--- config.mk ---
export PLATFORM = asap7
export DESIGN_NAME = blink_region_mux_flat
export DESIGN_NICKNAME = d
export VERILOG_FILES = /design/src/rtl/blink_region_mux_if.sv /design/src/rtl/blink_region_mux.sv /design/src/flat_wrapper.sv
export SDC_FILE = /design/constraint.sdc
export NUM_CORES = 1
export LEC_CHECK = 0
export BUFFER_PORTS_ARGS = -buffer_cell BUFx3_ASAP7_75t_R
export CAP_MARGIN = 5
export CORE_UTILIZATION = 30
export CORNER = WC
export DETAILED_ROUTE_END_ITERATION = 10
export MAX_ROUTING_LAYER = M5
export PLACE_DENSITY = 0.55
export SLEW_MARGIN = 40
export SYNTH_ARGS = -nofsm -noshare
export SYNTH_HDL_FRONTEND = slang
export SYNTH_SLANG_ARGS = --single-unit
--- constraint.sdc ---
# times in ps, capacitances in fF
create_clock -name frame_Clk -period 632 [get_ports frame_Clk]
set_input_delay 94.8 -clock frame_Clk [delete_from_list [all_inputs] [get_ports frame_Clk]]
set_output_delay 94.8 -clock frame_Clk [all_outputs]
set_load 0.5 [all_outputs]
--- src/rtl/blink_region_mux_if.sv ---
`default_nettype none
// +-----------------------------------------------------------------------+
// | blink_region_mux_if                                                   |
// | Pixel-path, sync and region-configuration bundle for blink_region_mux |
// | Revision: 1.0                                                         |
// +-----------------------------------------------------------------------+
interface blink_region_mux_if #(
  parameter int PIXEL_W     = 5,
  parameter int COORD_W     = 10,
  parameter int NUM_REGIONS = 2,
  parameter int PERIOD_W    = 6
);
  logic                           VS;
  logic [COORD_W-1:0]             DrawX;
  logic [COORD_W-1:0]             DrawY;
  logic [1:0]                     gameState;
  logic [PIXEL_W-1:0]             pixelIn;
  logic [NUM_REGIONS-1:0]         region_en;
  logic [NUM_REGIONS-1:0]         region_inv;
  logic [NUM_REGIONS*COORD_W-1:0] region_x0;
  logic [NUM_REGIONS*COORD_W-1:0] region_x1;
  logic [NUM_REGIONS*COORD_W-1:0] region_y0;
  logic [NUM_REGIONS*COORD_W-1:0] region_y1;
  logic [PERIOD_W-1:0]            on_frames;
  logic [PERIOD_W-1:0]            off_frames;
  logic [PIXEL_W-1:0]             pixelOut;
  logic                           frame_tick;
  logic                           blink_hidden;

  modport master (
    output VS, DrawX, DrawY, gameState, pixelIn,
    output region_en, region_inv, region_x0, region_x1, region_y0, region_y1,
    output on_frames, off_frames,
    input  pixelOut, frame_tick, blink_hidden
  );

  modport slave (
    input  VS, DrawX, DrawY, gameState, pixelIn,
    input  region_en, region_inv, region_x0, region_x1, region_y0, region_y1,
    input  on_frames, off_frames,
    output pixelOut, frame_tick, blink_hidden
  );
endinterface
`default_nettype wire

--- src/rtl/blink_region_mux.sv ---
`default_nettype none
// +-----------------------------------------------------------------------+
// | blink_region_mux                                                      |
// | Frame-counted blink overlay replacing the palette index inside up to  |
// | NUM_REGIONS rectangles. Define BLINK_PIPE_EN to register pixelOut.    |
// | Revision: 1.0                                                         |
// +-----------------------------------------------------------------------+
module blink_region_mux #(
  parameter int                 PIXEL_W      = 5,
  parameter int                 COORD_W      = 10,
  parameter int                 NUM_REGIONS  = 2,
  parameter int                 PERIOD_W     = 6,
  parameter logic [PIXEL_W-1:0] FILL_INDEX   = '0,
  parameter logic [1:0]         ACTIVE_STATE = 2'b00
) (
  input  logic                frame_Clk,
  input  logic                Reset,
  blink_region_mux_if.slave   bus
);

  typedef enum logic [1:0] {
    S_FRONT = 2'd0,
    S_SYNC  = 2'd1,
    S_BACK  = 2'd2
  } sync_state_t;

  typedef enum logic [0:0] {
    B_SHOW = 1'b0,
    B_HIDE = 1'b1
  } blink_state_t;

  localparam logic [PERIOD_W:0] c_CNT_ONE = {{PERIOD_W{1'b0}}, 1'b1};

  sync_state_t            r_sync_state;
  sync_state_t            w_sync_next;
  blink_state_t           r_blink_state;
  blink_state_t           w_blink_next;
  logic [PERIOD_W-1:0]    r_cnt;
  logic [PERIOD_W-1:0]    w_cnt_next;
  logic [PERIOD_W:0]      w_cnt_inc;
  logic [PERIOD_W:0]      w_limit;
  logic                   w_frame_tick;
  logic                   w_active;
  logic                   w_hold;
  logic                   w_hidden_phase;
  logic [NUM_REGIONS-1:0] w_region_hidden;
  logic [PIXEL_W-1:0]     w_pixel;

  // Sync FSM: one SYNC cycle per VS low period, however long VS stays low
  always_ff @(posedge frame_Clk) begin
    if (Reset) begin
      r_sync_state <= S_FRONT;
    end else begin
      r_sync_state <= w_sync_next;
    end
  end

  always_comb begin
    w_sync_next = r_sync_state;
    case (r_sync_state)
      S_FRONT: if (!bus.VS) w_sync_next = S_SYNC;
      S_SYNC:  w_sync_next = S_BACK;
      S_BACK:  if (bus.VS) w_sync_next = S_FRONT;
      default: w_sync_next = S_FRONT;
    endcase
  end

  assign w_frame_tick = (r_sync_state == S_SYNC);

  assign w_active  = (bus.gameState == ACTIVE_STATE);
  assign w_hold    = !w_active || (bus.on_frames == '0) || (bus.off_frames == '0);
  // One extra bit so an all-ones limit is reachable without wrapping
  assign w_limit   = {1'b0, (r_blink_state == B_SHOW) ? bus.on_frames : bus.off_frames};
  assign w_cnt_inc = {1'b0, r_cnt} + c_CNT_ONE;

  always_ff @(posedge frame_Clk) begin
    if (Reset) begin
      r_blink_state <= B_SHOW;
      r_cnt         <= '0;
    end else begin
      r_blink_state <= w_blink_next;
      r_cnt         <= w_cnt_next;
    end
  end

  always_comb begin
    w_blink_next = r_blink_state;
    w_cnt_next   = r_cnt;
    if (w_hold) begin
      w_blink_next = B_SHOW;
      w_cnt_next   = '0;
    end else if (w_frame_tick) begin
      if (w_cnt_inc >= w_limit) begin
        w_blink_next = (r_blink_state == B_SHOW) ? B_HIDE : B_SHOW;
        w_cnt_next   = '0;
      end else begin
        w_cnt_next   = w_cnt_inc[PERIOD_W-1:0];
      end
    end
  end

  assign w_hidden_phase = (r_blink_state == B_HIDE);

  genvar gi;
  generate
    for (gi = 0; gi < NUM_REGIONS; gi++) begin : g_region
      logic [COORD_W-1:0] w_x0;
      logic [COORD_W-1:0] w_x1;
      logic [COORD_W-1:0] w_y0;
      logic [COORD_W-1:0] w_y1;
      logic               w_hit;

      assign w_x0  = bus.region_x0[gi*COORD_W +: COORD_W];
      assign w_x1  = bus.region_x1[gi*COORD_W +: COORD_W];
      assign w_y0  = bus.region_y0[gi*COORD_W +: COORD_W];
      assign w_y1  = bus.region_y1[gi*COORD_W +: COORD_W];
      // Exclusive bounds: degenerate rectangles can never hit
      assign w_hit = bus.region_en[gi]
                   && (w_x0 < bus.DrawX) && (bus.DrawX < w_x1)
                   && (w_y0 < bus.DrawY) && (bus.DrawY < w_y1);
      assign w_region_hidden[gi] = w_hit && (w_hidden_phase ^ bus.region_inv[gi]) && w_active;
    end
  endgenerate

  assign w_pixel = (|w_region_hidden) ? FILL_INDEX : bus.pixelIn;

`ifdef BLINK_PIPE_EN
  logic [PIXEL_W-1:0] r_pixel_out;

  always_ff @(posedge frame_Clk) begin
    if (Reset) begin
      r_pixel_out <= '0;
    end else begin
      r_pixel_out <= w_pixel;
    end
  end

  assign bus.pixelOut = r_pixel_out;
`else
  assign bus.pixelOut = w_pixel;
`endif

  assign bus.frame_tick   = w_frame_tick;
  assign bus.blink_hidden = w_hidden_phase;

endmodule
`default_nettype wire
--- src/flat_wrapper.sv ---
// flat-port wrapper written by rule: the top's interface ports become plain ports
module blink_region_mux_flat 
#(
  parameter int                 PIXEL_W      = 5,
  parameter int                 COORD_W      = 10,
  parameter int                 NUM_REGIONS  = 2,
  parameter int                 PERIOD_W     = 6,
  parameter logic [PIXEL_W-1:0] FILL_INDEX   = '0,
  parameter logic [1:0]         ACTIVE_STATE = 2'b00
)
  (frame_Clk, Reset, bus_VS, bus_DrawX, bus_DrawY, bus_gameState, bus_pixelIn, bus_region_en, bus_region_inv, bus_region_x0, bus_region_x1, bus_region_y0, bus_region_y1, bus_on_frames, bus_off_frames, bus_pixelOut, bus_frame_tick, bus_blink_hidden);
  blink_region_mux_if #(.PIXEL_W(PIXEL_W), .COORD_W(COORD_W), .NUM_REGIONS(NUM_REGIONS), .PERIOD_W(PERIOD_W)) bus_i ();
  input  logic frame_Clk;
  input  logic Reset;
  input wire logic [$bits(bus_i.VS)-1:0] bus_VS;
  input wire logic [$bits(bus_i.DrawX)-1:0] bus_DrawX;
  input wire logic [$bits(bus_i.DrawY)-1:0] bus_DrawY;
  input wire logic [$bits(bus_i.gameState)-1:0] bus_gameState;
  input wire logic [$bits(bus_i.pixelIn)-1:0] bus_pixelIn;
  input wire logic [$bits(bus_i.region_en)-1:0] bus_region_en;
  input wire logic [$bits(bus_i.region_inv)-1:0] bus_region_inv;
  input wire logic [$bits(bus_i.region_x0)-1:0] bus_region_x0;
  input wire logic [$bits(bus_i.region_x1)-1:0] bus_region_x1;
  input wire logic [$bits(bus_i.region_y0)-1:0] bus_region_y0;
  input wire logic [$bits(bus_i.region_y1)-1:0] bus_region_y1;
  input wire logic [$bits(bus_i.on_frames)-1:0] bus_on_frames;
  input wire logic [$bits(bus_i.off_frames)-1:0] bus_off_frames;
  output wire logic [$bits(bus_i.pixelOut)-1:0] bus_pixelOut;
  output wire logic [$bits(bus_i.frame_tick)-1:0] bus_frame_tick;
  output wire logic [$bits(bus_i.blink_hidden)-1:0] bus_blink_hidden;
  assign bus_i.VS = bus_VS;
  assign bus_i.DrawX = bus_DrawX;
  assign bus_i.DrawY = bus_DrawY;
  assign bus_i.gameState = bus_gameState;
  assign bus_i.pixelIn = bus_pixelIn;
  assign bus_i.region_en = bus_region_en;
  assign bus_i.region_inv = bus_region_inv;
  assign bus_i.region_x0 = bus_region_x0;
  assign bus_i.region_x1 = bus_region_x1;
  assign bus_i.region_y0 = bus_region_y0;
  assign bus_i.region_y1 = bus_region_y1;
  assign bus_i.on_frames = bus_on_frames;
  assign bus_i.off_frames = bus_off_frames;
  assign bus_pixelOut = bus_i.pixelOut;
  assign bus_frame_tick = bus_i.frame_tick;
  assign bus_blink_hidden = bus_i.blink_hidden;
  blink_region_mux #(.PIXEL_W(PIXEL_W), .COORD_W(COORD_W), .NUM_REGIONS(NUM_REGIONS), .PERIOD_W(PERIOD_W), .FILL_INDEX(FILL_INDEX), .ACTIVE_STATE(ACTIVE_STATE)) u_core (.frame_Clk(frame_Clk), .Reset(Reset), .bus(bus_i));
endmodule
==> flow_summary.html, run 1 <==
<table>
<tr><th>Metric</th><th>Value</th></tr>
<tr><th colspan="2">Timing</th></tr>
<tr><td>Final setup TNS</td><td>-40.5 ps</td></tr>
<tr><td>Post-route worst setup slack</td><td>-11.2 ps</td></tr>
<tr><td>Final Hold Viols</td><td>0</td></tr>
<tr><td>Final critical-path required period</td><td>643 ps</td></tr>
<tr><td>Worst hold slack across all endpoints</td><td>42.9 ps</td></tr>
<tr><td>Number of setup violations in the final report</td><td>5</td></tr>
<tr><td>RSZ-0062 raised after global routing</td><td>true</td></tr>
<tr><td>Largest clock skew in the final design</td><td>2.60 ps</td></tr>
<tr><td>Slew Limit Headroom</td><td>57.1%</td></tr>
<tr><td>Slew at the pin closest to its max-slew limit</td><td>137 ps</td></tr>
<tr><td>Ratio of final minimum period to clock period</td><td>102%</td></tr>
<tr><td>Slew Limit Fails</td><td>0</td></tr>
<tr><td>Upper clock frequency limit</td><td>1550 MHz</td></tr>
<tr><th colspan="2">Global routing</th></tr>
<tr><td>Largest net degree at the start of global routing</td><td>12</td></tr>
<tr><td>Leftover overflow at the end of global routing</td><td>0</td></tr>
<tr><td>Wire length of the first global-routing pass</td><td>1550 um</td></tr>
<tr><td>Global-route usage over all layers</td><td>9.11%</td></tr>
<tr><td>Number of global-route vias before repair</td><td>3523</td></tr>
<tr><th colspan="2">Detailed routing</th></tr>
<tr><td>Total DRC errors in the routed layout</td><td>0</td></tr>
<tr><td>Wire length per cell</td><td>1.91 um</td></tr>
<tr><td>Total vias in the final route</td><td>3487</td></tr>
<tr><td>DRT antenna net count</td><td>0</td></tr>
<tr><td>Routed via count divided by cell count</td><td>6.59</td></tr>
<tr><td>Iteration-0 DRC Markers</td><td>122</td></tr>
<tr><td>Number of iterations in the first detailed-routing pass</td><td>4</td></tr>
<tr><td>Routed Wire Length</td><td>1010 um</td></tr>
<tr><th colspan="2">Clock tree</th></tr>
<tr><td>Hold buffer count at cts</td><td>0</td></tr>
<tr><td>Buffer cell driving the clock tree root</td><td>BUFx4_ASAP7_75t_R</td></tr>
<tr><td>Max Buffers Root-to-Sink</td><td>2</td></tr>
<tr><td>Setup fix buffers added after clock tree synthesis</td><td>0</td></tr>
<tr><td>Number of buffers created by CTS</td><td>3</td></tr>
<tr><td>H-Tree Level Count</td><td>1</td></tr>
<tr><td>TritonCTS clock tree</td><td>built</td></tr>
<tr><td>Sink Count</td><td>9</td></tr>
<tr><td>Clock-pin slew on the worst setup and hold paths</td><td>23 ps</td></tr>
<tr><td>Latest clock arrival within the worst-skew pair</td><td>67 ps</td></tr>
<tr><th colspan="2">Synth</th></tr>
<tr><td>Yosys reg bits</td><td>9</td></tr>
<tr><td>Main combinational cell family by area after synthesis</td><td>compound AO/OA/AOI/OAI gates</td></tr>
<tr><td>Seq/Total Area, Yosys</td><td>7.31%</td></tr>
<tr><td>Fraction of synthesized cell area in xor and xnor cells</td><td>12.6%</td></tr>
<tr><td>Area share of fa/ha/maj cells after synthesis</td><td>3.29%</td></tr>
<tr><td>Synthesized instance count</td><td>318</td></tr>
<tr><td>Share of the synthesized area in compound gates (AO/OA/AOI/OAI)</td><td>43.1%</td></tr>
<tr><td>Area of the mapped netlist</td><td>35.9 um2</td></tr>
<tr><td>Synthesized Nets</td><td>444</td></tr>
<tr><td>Synth Warn #</td><td>1</td></tr>
<tr><td>Simple-gate share of the synthesized area</td><td>23.2%</td></tr>
<tr><td>Synth unique cells</td><td>36</td></tr>
<tr><td>Average footprint of a synthesized cell</td><td>0.113 um2</td></tr>
<tr><th colspan="2">Worst setup path</th></tr>
<tr><td>Series of cell instances along the critical path</td><td>XOR2x2, AO21x1, OR5x1, OR5x1, AO31x2, AO211x2, OA211x2, BUFx3</td></tr>
<tr><td>Number of buffers and inverters on the critical path</td><td>1</td></tr>
<tr><td>Arrival @ worst endpoint</td><td>548 ps</td></tr>
<tr><td>Peak per-stage delay on the critical path</td><td>97 ps</td></tr>
<tr><td>Minimum setup slack among reg-to-reg paths</td><td>133 ps</td></tr>
<tr><td>Required time of the critical path</td><td>537 ps</td></tr>
<tr><td>Cell repeated most along the worst path</td><td>OR5x1_ASAP7_75t_R</td></tr>
<tr><td>Origin of the critical flop-to-flop path</td><td>u_core.bus.blink_hidden$_SDFFE_PP0P_</td></tr>
<tr><td>Critical-path maximum fanout</td><td>5</td></tr>
<tr><td>Crit Path Class</td><td>reg2out</td></tr>
<tr><td>Critical path startpoint category</td><td>register</td></tr>
<tr><td>Category of the worst setup path capture point</td><td>output port</td></tr>
<tr><td>Cell type of the slowest stage on the worst timing path</td><td>DFFHQNx1_ASAP7_75t_R</td></tr>
<tr><td>Top cell family by delay on the critical path</td><td>compound AO/OA/AOI/OAI gates</td></tr>
<tr><td>R2R Path End</td><td>u_core.r_cnt[1]$_SDFFE_PP0P_</td></tr>
<tr><td>Depth of the most critical reg-to-reg path</td><td>8</td></tr>
<tr><th colspan="2">Status</th></tr>
<tr><td>Run status</td><td>finished with violations</td></tr>
<tr><td>Violations in the final reports</td><td>setup timing</td></tr>
<tr><th colspan="2">Floorplan</th></tr>
<tr><td>Starting density of the core</td><td>30.5%</td></tr>
<tr><td>Height of the chip</td><td>12.9 um</td></tr>
<tr><td>Width of the die</td><td>12.9 um</td></tr>
<tr><td>I/O pin count</td><td>133</td></tr>
<tr><td>Row count</td><td>40</td></tr>
<tr><td>Area of the placeable core</td><td>118 um2</td></tr>
<tr><td>Area enclosed by the die boundary</td><td>167 um2</td></tr>
<tr><th colspan="2">Layout</th></tr>
<tr><td>Synth-to-layout area growth</td><td>37.5%</td></tr>
<tr><td>Count of inserted antenna diode cells</td><td>0</td></tr>
<tr><td>Proportion of layout cells with a drive suffix above 1</td><td>60.1%</td></tr>
<tr><td>Final cell utilization of the core</td><td>41.9%</td></tr>
<tr><td>Final design area excluding fillers</td><td>49.4 um2</td></tr>
<tr><td>Most common cell after layout, fill and taps aside</td><td>BUFx3_ASAP7_75t_R</td></tr>
<tr><td>Fill cells</td><td>664</td></tr>
<tr><td>Post-layout instance count excluding filler cells</td><td>529</td></tr>
<tr><td>Final nets</td><td>576</td></tr>
<tr><td>Commonest cells after routing, fill and taps aside</td><td>133 x BUFx3_ASAP7_75t_R, 50 x INVx1_ASAP7_75t_R, 25 x AND2x2_ASAP7_75t_R</td></tr>
<tr><th colspan="2">Worst hold path</th></tr>
<tr><td>Hold worst-path end</td><td>u_core.r_sync_state[1]$_SDFFE_PP0P_</td></tr>
<tr><td>Class of the tightest hold or removal check</td><td>in2reg</td></tr>
<tr><td>Cells on Worst Hold Path</td><td>2</td></tr>
<tr><td>Hold_sp</td><td>Reset</td></tr>
<tr><th colspan="2">Placement</th></tr>
<tr><td>Post-Place Cell Area</td><td>48.8 um2</td></tr>
<tr><td>Number of I/O port buffers</td><td>132</td></tr>
<tr><td>Final HPWL DP</td><td>913 um</td></tr>
<tr><td>Placed Cells incl. Taps</td><td>525</td></tr>
<tr><td>Routability congestion estimate from global placement</td><td>0.534</td></tr>
<tr><th colspan="2">Pwr</th></tr>
<tr><td>Leakage dissipation</td><td>582 nW</td></tr>
<tr><td>Max VDD drop</td><td>0.687 mV</td></tr>
<tr><td>Cell Pwr Density</td><td>1650 mW/mm2</td></tr>
<tr><th colspan="2">Flow run</th></tr>
<tr><td>Maximum Capacitance Violations</td><td>0</td></tr>
</table>
## where the power goes
group          internal, mW  switching, mW  total (mW)
Sequential           0.0136       0.000199      0.0138
Combinational        0.0306         0.0196      0.0508
Clock                0.0118        0.00488      0.0167
Total                0.0559         0.0247      0.0812
## per-layer routing
metal | part of all wire (%) | global-route usage [%] | up-vias | routed length, um
M1 | - | - | 1425 | -
M2 | 37 | 15.1 | 1780 | 378
M7 | 0 | - | - | 0
M3 | 45 | 14.1 | 208 | 453
M5 | 7.9 | 3.04 | 0 | 80
M6 | 0 | - | 0 | 0
M4 | 9.7 | 1.94 | 74 | 98
## stage by stage
step                      total power [mW]  setup slack, ps
after floorplan                     0.0451             27.2
after global placement              0.0648           -0.149
after detailed placement            0.0651            -1.56
after CTS                           0.0816            -20.5
after global routing                0.0844            -28.3
final                               0.0812            -11.2
## logic make-up (layout without fill, tap and decap cells)
logic type | count (synthesis) | count (layout)
AO/OA/AOI/OAI | 117 | 117
XOR/XNOR | 28 | 28
adder cells (fa/ha/maj) | 9 | 9
buffers and inverters | 64 | 195
flip-flops | 9 | 9
AND/OR/NAND/NOR | 91 | 91
## layout make-up
class / count / area, um2 / share of cell area, %
inverter: 51 / 2.25 / 4.55
multi-input combinational: 245 / 29.5 / 59.8
clock buffer: 4 / 0.510 / 1.03
tap: 80 / 2.33 / 4.73
sequential: 9 / 2.62 / 5.32
timing repair buffer: 140 / 12.1 / 24.6
## how the worst max path moves through the flow
| stage | start | to | slack (ps) | cells past startpoint |
|---|---|---|---|---|
| 2_1_floorplan | bus_DrawY[9] | bus_pixelOut[0] | 27 | 9 |
| 3_3_place_gp | bus_DrawY[9] | bus_pixelOut[1] | -0.1 | 9 |
| 3_5_place_dp | bus_DrawY[9] | bus_pixelOut[1] | -2 | 9 |
| 4_1_cts | u_core.bus.blink_hidden$_SDFFE_PP0P_ | bus_pixelOut[1] | -21 | 8 |
| 5_1_grt | u_core.bus.blink_hidden$_SDFFE_PP0P_ | bus_pixelOut[1] | -28 | 8 |
| 6_report | u_core.bus.blink_hidden$_SDFFE_PP0P_ | bus_pixelOut[1] | -11 | 8 |
## worst reg2reg max path, stage delays in order (launching register included)
cell	delay, ps
DFFHQNx1_ASAP7_75t_R	96
BUFx2_ASAP7_75t_R	55
INVx1_ASAP7_75t_R	55
OAI21x1_ASAP7_75t_R	48
OAI22x1_ASAP7_75t_R	23
AO21x1_ASAP7_75t_R	38
AO221x1_ASAP7_75t_R	71
OA211x2_ASAP7_75t_R	73
OA21x2_ASAP7_75t_R	37
## timing repair
item	in CTS	in global routing
endpoints found under the setup margin	5	5
pin swaps	7	9
gates resized for setup	0	1
## cells in the mapped netlist
library cell / count / area [um2]
AOI21x1_ASAP7_75t_R: 7 / 0.816
NAND2x1_ASAP7_75t_R: 8 / 0.700
OR5x1_ASAP7_75t_R: 4 / 0.467
DFFHQNx1_ASAP7_75t_R: 9 / 2.62
OA21x2_ASAP7_75t_R: 15 / 1.53
AND3x1_ASAP7_75t_R: 11 / 0.962
BUFx3_ASAP7_75t_R: 1 / 0.0875
AO32x1_ASAP7_75t_R: 2 / 0.233
OR4x1_ASAP7_75t_R: 5 / 0.510
AND2x2_ASAP7_75t_R: 25 / 2.19
XNOR2x2_ASAP7_75t_R: 21 / 3.37
XNOR2x1_ASAP7_75t_R: 2 / 0.350
OR3x1_ASAP7_75t_R: 6 / 0.525
AO221x1_ASAP7_75t_R: 8 / 1.17
OA31x2_ASAP7_75t_R: 1 / 0.219
AO33x2_ASAP7_75t_R: 2 / 0.292
AND4x2_ASAP7_75t_R: 1 / 0.117
OA222x2_ASAP7_75t_R: 3 / 0.525
BUFx6f_ASAP7_75t_R: 8 / 1.17
AO22x1_ASAP7_75t_R: 8 / 1.05
AOI211x1_ASAP7_75t_R: 1 / 0.175
XOR2x2_ASAP7_75t_R: 5 / 0.802
MAJx2_ASAP7_75t_R: 9 / 1.18
OAI22x1_ASAP7_75t_R: 7 / 1.02
AO211x2_ASAP7_75t_R: 9 / 2.10
AND4x1_ASAP7_75t_R: 11 / 1.12
OAI21x1_ASAP7_75t_R: 8 / 0.933
AO21x1_ASAP7_75t_R: 18 / 1.57
OA22x2_ASAP7_75t_R: 2 / 0.292
AO31x2_ASAP7_75t_R: 3 / 0.700
AOI22x1_ASAP7_75t_R: 5 / 0.729
NOR2x1_ASAP7_75t_R: 9 / 0.787
INVx1_ASAP7_75t_R: 51 / 2.23
BUFx2_ASAP7_75t_R: 4 / 0.292
OR2x2_ASAP7_75t_R: 11 / 0.962
OA211x2_ASAP7_75t_R: 18 / 2.10
## sequential cells by signal, indices dropped and copies added, names as in the netlist
signal / count
u_core.r_cnt: 6
u_core.bus.blink_hidden: 1
u_core.r_sync_state: 2
Power figures use the tool's default switching activity.
==> run 2: changes to the inputs <==
- ABC_AREA: unset -> 1
- PLACE_DENSITY: 0.55 -> 0.54
==> flow_summary.html, run 2 <==
<table>
<tr><th>Metric</th><th>Value</th></tr>
<tr><th colspan="2">Status</th></tr>
<tr><td>Run status</td><td>finished clean (was finished with violations)</td></tr>
<tr><th colspan="2">Synth</th></tr>
<tr><td>Average footprint of a synthesized cell</td><td>0.105 um2 (was 0.113 um2)</td></tr>
<tr><td>Synthesized Nets</td><td>523 (was 444)</td></tr>
<tr><td>Synth cell count leaders</td><td>63 x INVx1_ASAP7_75t_R, 62 x NOR2x1_ASAP7_75t_R, 51 x NAND2x1_ASAP7_75t_R (was 51 x INVx1_ASAP7_75t_R, 25 x AND2x2_ASAP7_75t_R, 21 x XNOR2x2_ASAP7_75t_R)</td></tr>
<tr><td>Area of the mapped netlist</td><td>41.6 um2 (was 35.9 um2)</td></tr>
<tr><td>Synthesized instance count</td><td>397 (was 318)</td></tr>
<tr><td>Most numerous cell in the Yosys netlist</td><td>INVx1_ASAP7_75t_R (unchanged)</td></tr>
<tr><td>Library cell with the largest summed area after synthesis</td><td>NOR2x1_ASAP7_75t_R (was XNOR2x2_ASAP7_75t_R)</td></tr>
<tr><td>Predominant post-synthesis flop cell</td><td>DFFHQNx1_ASAP7_75t_R (unchanged)</td></tr>
<tr><td>Top post-synthesis cells by area</td><td>NOR2x1_ASAP7_75t_R 13%, NAND2x1_ASAP7_75t_R 11%, XNOR2x2_ASAP7_75t_R 9.2% (was XNOR2x2_ASAP7_75t_R 9.4%, DFFHQNx1_ASAP7_75t_R 7.3%, INVx1_ASAP7_75t_R 6.2%)</td></tr>
<tr><td>Seq/Total Area, Yosys</td><td>6.30% (was 7.31%)</td></tr>
<tr><td>Area share of the leading cell type in the synthesized netlist</td><td>13.0% (was 9.38%)</td></tr>
<tr><td>Yosys reg bits</td><td>9 (unchanged)</td></tr>
<tr><td>Synth unique cells</td><td>34 (was 36)</td></tr>
<tr><td>Synth Warn #</td><td>1 (unchanged)</td></tr>
<tr><td>Async set-reset flop share out of synthesis</td><td>0% (unchanged)</td></tr>
<tr><th colspan="2">Pwr</th></tr>
<tr><td>Cell Pwr Density</td><td>1620 mW/mm2 (was 1650 mW/mm2)</td></tr>
<tr><td>Max VDD drop</td><td>0.532 mV (was 0.687 mV)</td></tr>
<tr><td>Post-layout total power</td><td>90.3 uW (was 81.2 uW)</td></tr>
<tr><td>Leakage dissipation</td><td>621 nW (was 582 nW)</td></tr>
<tr><th colspan="2">Floorplan</th></tr>
<tr><td>Width of the die</td><td>13.8 um (was 12.9 um)</td></tr>
<tr><td>I/O pin count</td><td>133 (unchanged)</td></tr>
<tr><td>Area of the placeable core</td><td>136 um2 (was 118 um2)</td></tr>
<tr><td>Starting density of the core</td><td>30.6% (was 30.5%)</td></tr>
<tr><td>Row count</td><td>43 (was 40)</td></tr>
<tr><td>Height of the chip</td><td>13.8 um (was 12.9 um)</td></tr>
<tr><td>Area enclosed by the die boundary</td><td>190 um2 (was 167 um2)</td></tr>
<tr><th colspan="2">Clock tree</th></tr>
<tr><td>Clock-pin slew on the worst setup and hold paths</td><td>24 ps (was 23 ps)</td></tr>
<tr><td>Sink Count</td><td>9 (unchanged)</td></tr>
<tr><td>TritonCTS clock tree</td><td>built (unchanged)</td></tr>
<tr><td>Hold buffer count at cts</td><td>0 (unchanged)</td></tr>
<tr><td>Number of buffers created by CTS</td><td>3 (unchanged)</td></tr>
<tr><td>Latest clock arrival within the worst-skew pair</td><td>69 ps (was 67 ps)</td></tr>
<tr><td>Buffer cell driving the clock tree root</td><td>BUFx4_ASAP7_75t_R (unchanged)</td></tr>
<tr><td>Setup fix buffers added after clock tree synthesis</td><td>0 (unchanged)</td></tr>
<tr><td>H-Tree Level Count</td><td>1 (unchanged)</td></tr>
<tr><td>Post-CTS sizing</td><td>0 (unchanged)</td></tr>
<tr><td>Max Buffers Root-to-Sink</td><td>2 (unchanged)</td></tr>
<tr><th colspan="2">Worst setup path</th></tr>
<tr><td>Required time of the critical path</td><td>537 ps (about the same)</td></tr>
<tr><td>Arrival @ worst endpoint</td><td>454 ps (was 548 ps)</td></tr>
<tr><td>Critical-path maximum fanout</td><td>5 (unchanged)</td></tr>
<tr><td>Origin of the critical flop-to-flop path</td><td>u_core.r_cnt[0]$_SDFFE_PP0P_ (was u_core.bus.blink_hidden$_SDFFE_PP0P_)</td></tr>
<tr><td>Depth of the most critical reg-to-reg path</td><td>9 (was 8)</td></tr>
<tr><td>Crit Path Class</td><td>reg2out (unchanged)</td></tr>
<tr><td>Category of the worst setup path capture point</td><td>output port (unchanged)</td></tr>
<tr><td>Crit path from</td><td>u_core.bus.blink_hidden$_SDFFE_PP0P_ (unchanged)</td></tr>
<tr><td>Critical path startpoint category</td><td>register (unchanged)</td></tr>
<tr><th colspan="2">Timing</th></tr>
<tr><td>Final setup TNS</td><td>0 ps (was -40.5 ps)</td></tr>
<tr><td>Final critical-path required period</td><td>549 ps (was 643 ps)</td></tr>
<tr><td>RSZ-0062 raised after global routing</td><td>false (was true)</td></tr>
<tr><td>Largest clock skew in the final design</td><td>3.95 ps (was 2.60 ps)</td></tr>
<tr><td>Upper clock frequency limit</td><td>1820 MHz (was 1550 MHz)</td></tr>
<tr><td>Slew Limit Headroom</td><td>69.1% (was 57.1%)</td></tr>
<tr><td>Slew Limit Fails</td><td>0 (unchanged)</td></tr>
<tr><td>Post-route worst setup slack</td><td>82.7 ps (was -11.2 ps)</td></tr>
<tr><td>Number of setup violations in the final report</td><td>0 (was 5)</td></tr>
<tr><td>Slew at the pin closest to its max-slew limit</td><td>99.0 ps (was 137 ps)</td></tr>
<tr><td>Ratio of final minimum period to clock period</td><td>86.9% (was 102%)</td></tr>
<tr><td>Final Hold Viols</td><td>0 (unchanged)</td></tr>
<tr><th colspan="2">Layout</th></tr>
<tr><td>Proportion of layout cells with a drive suffix above 1</td><td>42.9% (was 60.1%)</td></tr>
<tr><td>Synth-to-layout area growth</td><td>34.0% (was 37.5%)</td></tr>
<tr><td>Largest register FFs</td><td>6 (unchanged)</td></tr>
<tr><td>Final cell utilization of the core</td><td>41.0% (was 41.9%)</td></tr>
<tr><td>Fill cells</td><td>789 (was 664)</td></tr>
<tr><td>Most common cell after layout, fill and taps aside</td><td>BUFx3_ASAP7_75t_R (unchanged)</td></tr>
<tr><td>Final nets</td><td>656 (was 576)</td></tr>
<tr><td>Final design area excluding fillers</td><td>55.8 um2 (was 49.4 um2)</td></tr>
<tr><td>Commonest cells after routing, fill and taps aside</td><td>132 x BUFx3_ASAP7_75t_R, 63 x INVx1_ASAP7_75t_R, 62 x NOR2x1_ASAP7_75t_R (was 133 x BUFx3_ASAP7_75t_R, 50 x INVx1_ASAP7_75t_R, 25 x AND2x2_ASAP7_75t_R)</td></tr>
<tr><td>Register containing the most flip-flops in the final layout</td><td>u_core.r_cnt (unchanged)</td></tr>
<tr><td>Count of inserted antenna diode cells</td><td>0 (unchanged)</td></tr>
<tr><th colspan="2">Placement</th></tr>
<tr><td>Number of I/O port buffers</td><td>132 (unchanged)</td></tr>
<tr><td>Post-Place Cell Area</td><td>55.3 um2 (was 48.8 um2)</td></tr>
<tr><td>Final HPWL DP</td><td>961 um (was 913 um)</td></tr>
<tr><td>Routability congestion estimate from global placement</td><td>0.620 (was 0.534)</td></tr>
<tr><td>Worst slack after detailed placement</td><td>103 ps (was -1.56 ps)</td></tr>
<tr><th colspan="2">Detailed routing</th></tr>
<tr><td>M2 Routed Length</td><td>362 um (was 378 um)</td></tr>
<tr><td>Iteration-0 DRC Markers</td><td>18 (was 122)</td></tr>
<tr><td>Routed via count divided by cell count</td><td>5.91 (was 6.59)</td></tr>
<tr><td>Number of iterations in the first detailed-routing pass</td><td>3 (was 4)</td></tr>
<tr><td>Routed Wire Length</td><td>1030 um (was 1010 um)</td></tr>
<tr><td>Routed length on M4</td><td>69 um (was 98 um)</td></tr>
<tr><td>Wire length per cell</td><td>1.67 um (was 1.91 um)</td></tr>
<tr><td>Total DRC errors in the routed layout</td><td>0 (unchanged)</td></tr>
<tr><td>Top layer used by detailed routing</td><td>M5 (unchanged)</td></tr>
<tr><td>DR WL M3</td><td>519 um (was 453 um)</td></tr>
<tr><td>Total vias in the final route</td><td>3633 (was 3487)</td></tr>
<tr><td>DRT antenna net count</td><td>0 (unchanged)</td></tr>
<tr><th colspan="2">Global routing</th></tr>
<tr><td>Number of global-route vias before repair</td><td>3833 (was 3523)</td></tr>
<tr><td>Largest net degree at the start of global routing</td><td>12 (unchanged)</td></tr>
<tr><td>Leftover overflow at the end of global routing</td><td>0 (unchanged)</td></tr>
<tr><td>Global-route usage over all layers</td><td>8.56% (was 9.11%)</td></tr>
<tr><td>Wire length of the first global-routing pass</td><td>1680 um (was 1550 um)</td></tr>
<tr><th colspan="2">Worst hold path</th></tr>
<tr><td>Class of the tightest hold or removal check</td><td>in2reg (unchanged)</td></tr>
<tr><td>Hold_sp</td><td>Reset (unchanged)</td></tr>
<tr><td>Cells on Worst Hold Path</td><td>2 (unchanged)</td></tr>
<tr><th colspan="2">Flow run</th></tr>
<tr><td>Maximum Capacitance Violations</td><td>0 (unchanged)</td></tr>
</table>
-- run 2: changes by cell type in the layout (fill, tap and decap cells not counted), moves of 8 or more --
cell	previous run	this run
OA211x2_ASAP7_75t_R	18	0
XOR2x2_ASAP7_75t_R	5	16
OAI21x1_ASAP7_75t_R	8	22
AO21x1_ASAP7_75t_R	18	10
OA21x2_ASAP7_75t_R	15	4
NAND2x1_ASAP7_75t_R	8	51
AND4x1_ASAP7_75t_R	11	1
NOR2x1_ASAP7_75t_R	9	62
AO221x1_ASAP7_75t_R	8	0
INVx1_ASAP7_75t_R	50	63
AO211x2_ASAP7_75t_R	9	0
AOI21x1_ASAP7_75t_R	7	33
-- run 2: where the power goes --
group | switching (mW) | internal (mW) | leakage [nW]
Sequential | 0.000276 | 0.0136 | 23.0
Clock | 0.00516 | 0.0118 | 9.19
Combinational | 0.0272 | 0.0317 | 589
Total | 0.0326 | 0.0570 | 621
-- run 2: path summary, 6_finish.rpt --
check | to | slack (ps)
worst max-delay path | bus_pixelOut[4] | 83
worst min register to register | u_core.r_sync_state[0]$_SDFFE_PP0P_ | 90
worst max register to register | u_core.bus.blink_hidden$_SDFFE_PP0P_ | 176
worst min-delay path | u_core.r_sync_state[1]$_SDFFE_PP0P_ | 34
-- run 2: per-stage QoR --
stage	hold WS (ps)	cells
floorplan	85.3	397
global placement	86.8	611
detailed placement	89.6	611
CTS	33.8	615
global route	33.1	615
finish	34.4	615
-- run 2: area by class of cell --
class | instances | area, um2 | area share (%)
tap | 86 | 2.51 | 4.49
timing repair buffer | 133 | 11.6 | 20.8
inverter | 68 | 3.05 | 5.46
sequential | 9 | 2.62 | 4.70
multi-input combinational | 315 | 35.5 | 63.6
clock buffer | 4 | 0.510 | 0.915
-- run 2: logic make-up after synthesis --
group,count (synthesis),share of synthesized area (%)
adders and majority gates,7,2.21
xor gates and xnor gates,42,16.2
and+or+nand+nor,170,38.5
AOI/OAI and AO/OA,96,28.3
buffers and inverters,73,8.47
DFF,9,6.30
-- run 2: per-layer routing --
layer | vias up | global-route usage, %
M5 | 0 | 2.64
M2 | 1828 | 12.2
M1 | 1540 | -
M6 | 0 | -
M4 | 83 | 2.01
M7 | - | -
M3 | 182 | 14.8
-- run 2: critical path, stage by stage, from the launching register on --
cell and delay (ps):
DFFHQNx1_ASAP7_75t_R 97, XOR2x2_ASAP7_75t_R 60, NOR2x1_ASAP7_75t_R 17, NAND2x1_ASAP7_75t_R 23, NOR2x1_ASAP7_75t_R 24, NAND2x1_ASAP7_75t_R 22
NOR3x1_ASAP7_75t_R 26, NAND3x1_ASAP7_75t_R 31, NAND2x2_ASAP7_75t_R 31, AOI21x1_ASAP7_75t_R 24, BUFx3_ASAP7_75t_R 29
==> run 3: changes to the inputs <==
- CELL_PAD_IN_SITES_DETAIL_PLACEMENT: unset -> 2
- CELL_PAD_IN_SITES_GLOBAL_PLACEMENT: unset -> 2
- CORE_UTILIZATION: 30 -> 29
- PLACE_DENSITY: 0.54 -> 0.83
==> flow_summary.html, run 3 (synthesized netlist as in run 2, its figures left out) <==
<table>
<tr><th>Metric</th><th>Value</th></tr>
<tr><th colspan="2">Status</th></tr>
<tr><td>Run status</td><td>finished clean (unchanged)</td></tr>
<tr><th colspan="2">Floorplan</th></tr>
<tr><td>Width of the die</td><td>14.0 um (was 13.8 um)</td></tr>
<tr><td>Height of the chip</td><td>14.0 um (was 13.8 um)</td></tr>
<tr><td>Area of the placeable core</td><td>142 um2 (was 136 um2)</td></tr>
<tr><td>I/O pin count</td><td>133 (unchanged)</td></tr>
<tr><td>Row count</td><td>44 (was 43)</td></tr>
<tr><td>Starting density of the core</td><td>29.4% (was 30.6%)</td></tr>
<tr><td>Area enclosed by the die boundary</td><td>195 um2 (was 190 um2)</td></tr>
<tr><th colspan="2">Placement</th></tr>
<tr><td>Post-Place Cell Area</td><td>55.3 um2 (about the same)</td></tr>
<tr><td>Final HPWL DP</td><td>1090 um (was 961 um)</td></tr>
<tr><td>Number of I/O port buffers</td><td>132 (unchanged)</td></tr>
<tr><td>Routability congestion estimate from global placement</td><td>0.608 (was 0.620)</td></tr>
<tr><th colspan="2">Clock tree</th></tr>
<tr><td>Number of buffers created by CTS</td><td>3 (unchanged)</td></tr>
<tr><td>Clock-pin slew on the worst setup and hold paths</td><td>23 ps (was 24 ps)</td></tr>
<tr><td>Buffer cell driving the clock tree root</td><td>BUFx4_ASAP7_75t_R (unchanged)</td></tr>
<tr><td>TritonCTS clock tree</td><td>built (unchanged)</td></tr>
<tr><td>Setup fix buffers added after clock tree synthesis</td><td>0 (unchanged)</td></tr>
<tr><td>Latest clock arrival within the worst-skew pair</td><td>68 ps (was 69 ps)</td></tr>
<tr><td>Post-CTS sizing</td><td>0 (unchanged)</td></tr>
<tr><td>Max Buffers Root-to-Sink</td><td>2 (unchanged)</td></tr>
<tr><td>H-Tree Level Count</td><td>1 (unchanged)</td></tr>
<tr><td>Hold buffer count at cts</td><td>0 (unchanged)</td></tr>
<tr><td>Sink Count</td><td>9 (unchanged)</td></tr>
<tr><th colspan="2">Worst setup path</th></tr>
<tr><td>Peak per-stage delay on the critical path</td><td>99 ps (was 97 ps)</td></tr>
<tr><td>Critical-path maximum fanout</td><td>5 (unchanged)</td></tr>
<tr><td>Number of buffers and inverters on the critical path</td><td>1 (unchanged)</td></tr>
<tr><td>Arrival @ worst endpoint</td><td>462 ps (was 454 ps)</td></tr>
<tr><td>Crit Path Class</td><td>reg2out (unchanged)</td></tr>
<tr><td>Category of the worst setup path capture point</td><td>output port (unchanged)</td></tr>
<tr><td>Required time of the critical path</td><td>537 ps (about the same)</td></tr>
<tr><td>Top cell family by delay on the critical path</td><td>simple AND/OR/NAND/NOR gates (unchanged)</td></tr>
<tr><td>Crit path from</td><td>u_core.bus.blink_hidden$_SDFFE_PP0P_ (unchanged)</td></tr>
<tr><td>Origin of the critical flop-to-flop path</td><td>u_core.bus.blink_hidden$_SDFFE_PP0P_ (was u_core.r_cnt[0]$_SDFFE_PP0P_)</td></tr>
<tr><td>Critical path startpoint category</td><td>register (unchanged)</td></tr>
<tr><td>Cell type of the slowest stage on the worst timing path</td><td>DFFHQNx1_ASAP7_75t_R (unchanged)</td></tr>
<tr><td>Series of cell instances along the critical path</td><td>XOR2x2, NOR2x1, NAND2x1, NOR2x1, NAND2x1, NOR3x1, NAND3x1, NAND2x2, AOI21x1, BUFx3 (unchanged)</td></tr>
<tr><th colspan="2">Timing</th></tr>
<tr><td>RSZ-0062 raised after global routing</td><td>false (unchanged)</td></tr>
<tr><td>Slew at the pin closest to its max-slew limit</td><td>100 ps (was 99.0 ps)</td></tr>
<tr><td>Slew Limit Fails</td><td>0 (unchanged)</td></tr>
<tr><td>Largest clock skew in the final design</td><td>2.21 ps (was 3.95 ps)</td></tr>
<tr><td>Ratio of final minimum period to clock period</td><td>88.1% (was 86.9%)</td></tr>
<tr><td>Number of setup violations in the final report</td><td>0 (unchanged)</td></tr>
<tr><td>Upper clock frequency limit</td><td>1800 MHz (was 1820 MHz)</td></tr>
<tr><td>Final Hold Viols</td><td>0 (unchanged)</td></tr>
<tr><td>Final critical-path required period</td><td>557 ps (was 549 ps)</td></tr>
<tr><td>Slew Limit Headroom</td><td>68.7% (was 69.1%)</td></tr>
<tr><td>Final setup TNS</td><td>0 ps (unchanged)</td></tr>
<tr><td>Worst hold slack across all endpoints</td><td>35.4 ps (was 34.4 ps)</td></tr>
<tr><th colspan="2">Layout</th></tr>
<tr><td>Most common cell after layout, fill and taps aside</td><td>BUFx3_ASAP7_75t_R (unchanged)</td></tr>
<tr><td>Final design area excluding fillers</td><td>55.9 um2 (was 55.8 um2)</td></tr>
<tr><td>Synth-to-layout area growth</td><td>34.1% (was 34.0%)</td></tr>
<tr><td>Largest register FFs</td><td>6 (unchanged)</td></tr>
<tr><td>Count of inserted antenna diode cells</td><td>0 (unchanged)</td></tr>
<tr><td>Final nets</td><td>656 (unchanged)</td></tr>
<tr><td>Proportion of layout cells with a drive suffix above 1</td><td>42.9% (unchanged)</td></tr>
<tr><td>Commonest cells after routing, fill and taps aside</td><td>132 x BUFx3_ASAP7_75t_R, 63 x INVx1_ASAP7_75t_R, 62 x NOR2x1_ASAP7_75t_R (unchanged)</td></tr>
<tr><td>Final cell utilization of the core</td><td>39.4% (was 41.0%)</td></tr>
<tr><td>Register containing the most flip-flops in the final layout</td><td>u_core.r_cnt (unchanged)</td></tr>
<tr><td>Fill cells</td><td>980 (was 789)</td></tr>
<tr><th colspan="2">Detailed routing</th></tr>
<tr><td>Wire length per cell</td><td>1.86 um (was 1.67 um)</td></tr>
<tr><td>DR WL M3</td><td>590 um (was 519 um)</td></tr>
<tr><td>M2 Routed Length</td><td>387 um (was 362 um)</td></tr>
<tr><td>Total vias in the final route</td><td>3694 (was 3633)</td></tr>
<tr><td>Routed length on M4</td><td>79 um (was 69 um)</td></tr>
<tr><td>Iteration-0 DRC Markers</td><td>51 (was 18)</td></tr>
<tr><td>Number of iterations in the first detailed-routing pass</td><td>4 (was 3)</td></tr>
<tr><td>Routed via count divided by cell count</td><td>5.99 (was 5.91)</td></tr>
<tr><td>DRT antenna net count</td><td>0 (unchanged)</td></tr>
<tr><td>Total DRC errors in the routed layout</td><td>0 (unchanged)</td></tr>
<tr><td>Routed Wire Length</td><td>1150 um (was 1030 um)</td></tr>
<tr><th colspan="2">Worst hold path</th></tr>
<tr><td>Class of the tightest hold or removal check</td><td>in2reg (unchanged)</td></tr>
<tr><td>Hold_sp</td><td>Reset (unchanged)</td></tr>
<tr><th colspan="2">Global routing</th></tr>
<tr><td>Global-route usage over all layers</td><td>9.52% (was 8.56%)</td></tr>
<tr><td>Number of global-route vias before repair</td><td>4061 (was 3833)</td></tr>
<tr><td>Wire length of the first global-routing pass</td><td>1870 um (was 1680 um)</td></tr>
<tr><td>Largest net degree at the start of global routing</td><td>12 (unchanged)</td></tr>
<tr><td>Leftover overflow at the end of global routing</td><td>0 (unchanged)</td></tr>
<tr><th colspan="2">Pwr</th></tr>
<tr><td>Cell Pwr Density</td><td>1620 mW/mm2 (about the same)</td></tr>
<tr><td>Post-layout total power</td><td>90.7 uW (was 90.3 uW)</td></tr>
<tr><td>Leakage dissipation</td><td>621 nW (unchanged)</td></tr>
<tr><td>Max VDD drop</td><td>0.508 mV (was 0.532 mV)</td></tr>
<tr><th colspan="2">Flow run</th></tr>
<tr><td>Maximum Capacitance Violations</td><td>0 (unchanged)</td></tr>
</table>
-- run 3: cell counts in the layout (fill, tap and decap cells not counted) --
Identical to the previous run, type by type.
-- run 3: area by class of cell --
type                            instances  area (um2)  area share, %
Multi-Input combinational cell        315        35.5           63.5
Timing Repair Buffer                  133        11.6           20.8
Inverter                               68        3.05           5.46
Sequential cell                         9        2.62           4.70
Tap cell                               88        2.57           4.59
Clock buffer                            4       0.510          0.914
-- run 3: path summary, 6_finish.rpt --
path | to | slack, ps | cells after the start
worst max-delay path | bus_pixelOut[4] | 75 | 10
worst min-delay path | u_core.r_sync_state[1]$_SDFFE_PP0P_ | 35 | 2
worst max register to register | u_core.r_cnt[3]$_SDFFE_PP0P_ | 169 | 11
worst min register to register | u_core.r_sync_state[0]$_SDFFE_PP0P_ | 89 | 1
-- run 3: metrics by stage --
step / std cells / setup WS [ps]
finish: 617 / 75.3
global route: 617 / 51.8
CTS: 617 / 70.8
detailed placement: 613 / 98.8
global placement: 613 / 107
floorplan: 397 / 168
-- run 3: metal layers --
layer  track usage (%)  share of wire, %  up-vias
M1                   -                 -     1538
M2                13.0                34     1903
M3                16.9                51      164
M4                2.29               6.9       89
M5                3.05               7.9        0
M6                   -                 0        0
M7                   -                 0        -
-- run 3: report_power, final --
group          switching [mW]  leakage [nW]  internal [mW]  total [mW]
registers            0.000276          23.0         0.0136      0.0139
clock network         0.00518          9.19         0.0118      0.0170
logic                  0.0276           589         0.0317      0.0599
-- run 3: worst register-to-register path: stages (launching register included) --
cell and delay (ps):
DFFHQNx1_ASAP7_75t_R 97, BUFx2_ASAP7_75t_R 71, NOR2x1_ASAP7_75t_R 33, AO21x1_ASAP7_75t_R 46, NAND2x1_ASAP7_75t_R 26, NAND2x1_ASAP7_75t_R 17
OAI21x1_ASAP7_75t_R 21, NAND2x1_ASAP7_75t_R 17, AOI21x1_ASAP7_75t_R 29, AND2x2_ASAP7_75t_R 47, NAND2x1_ASAP7_75t_R 17, AOI21x1_ASAP7_75t_R 19
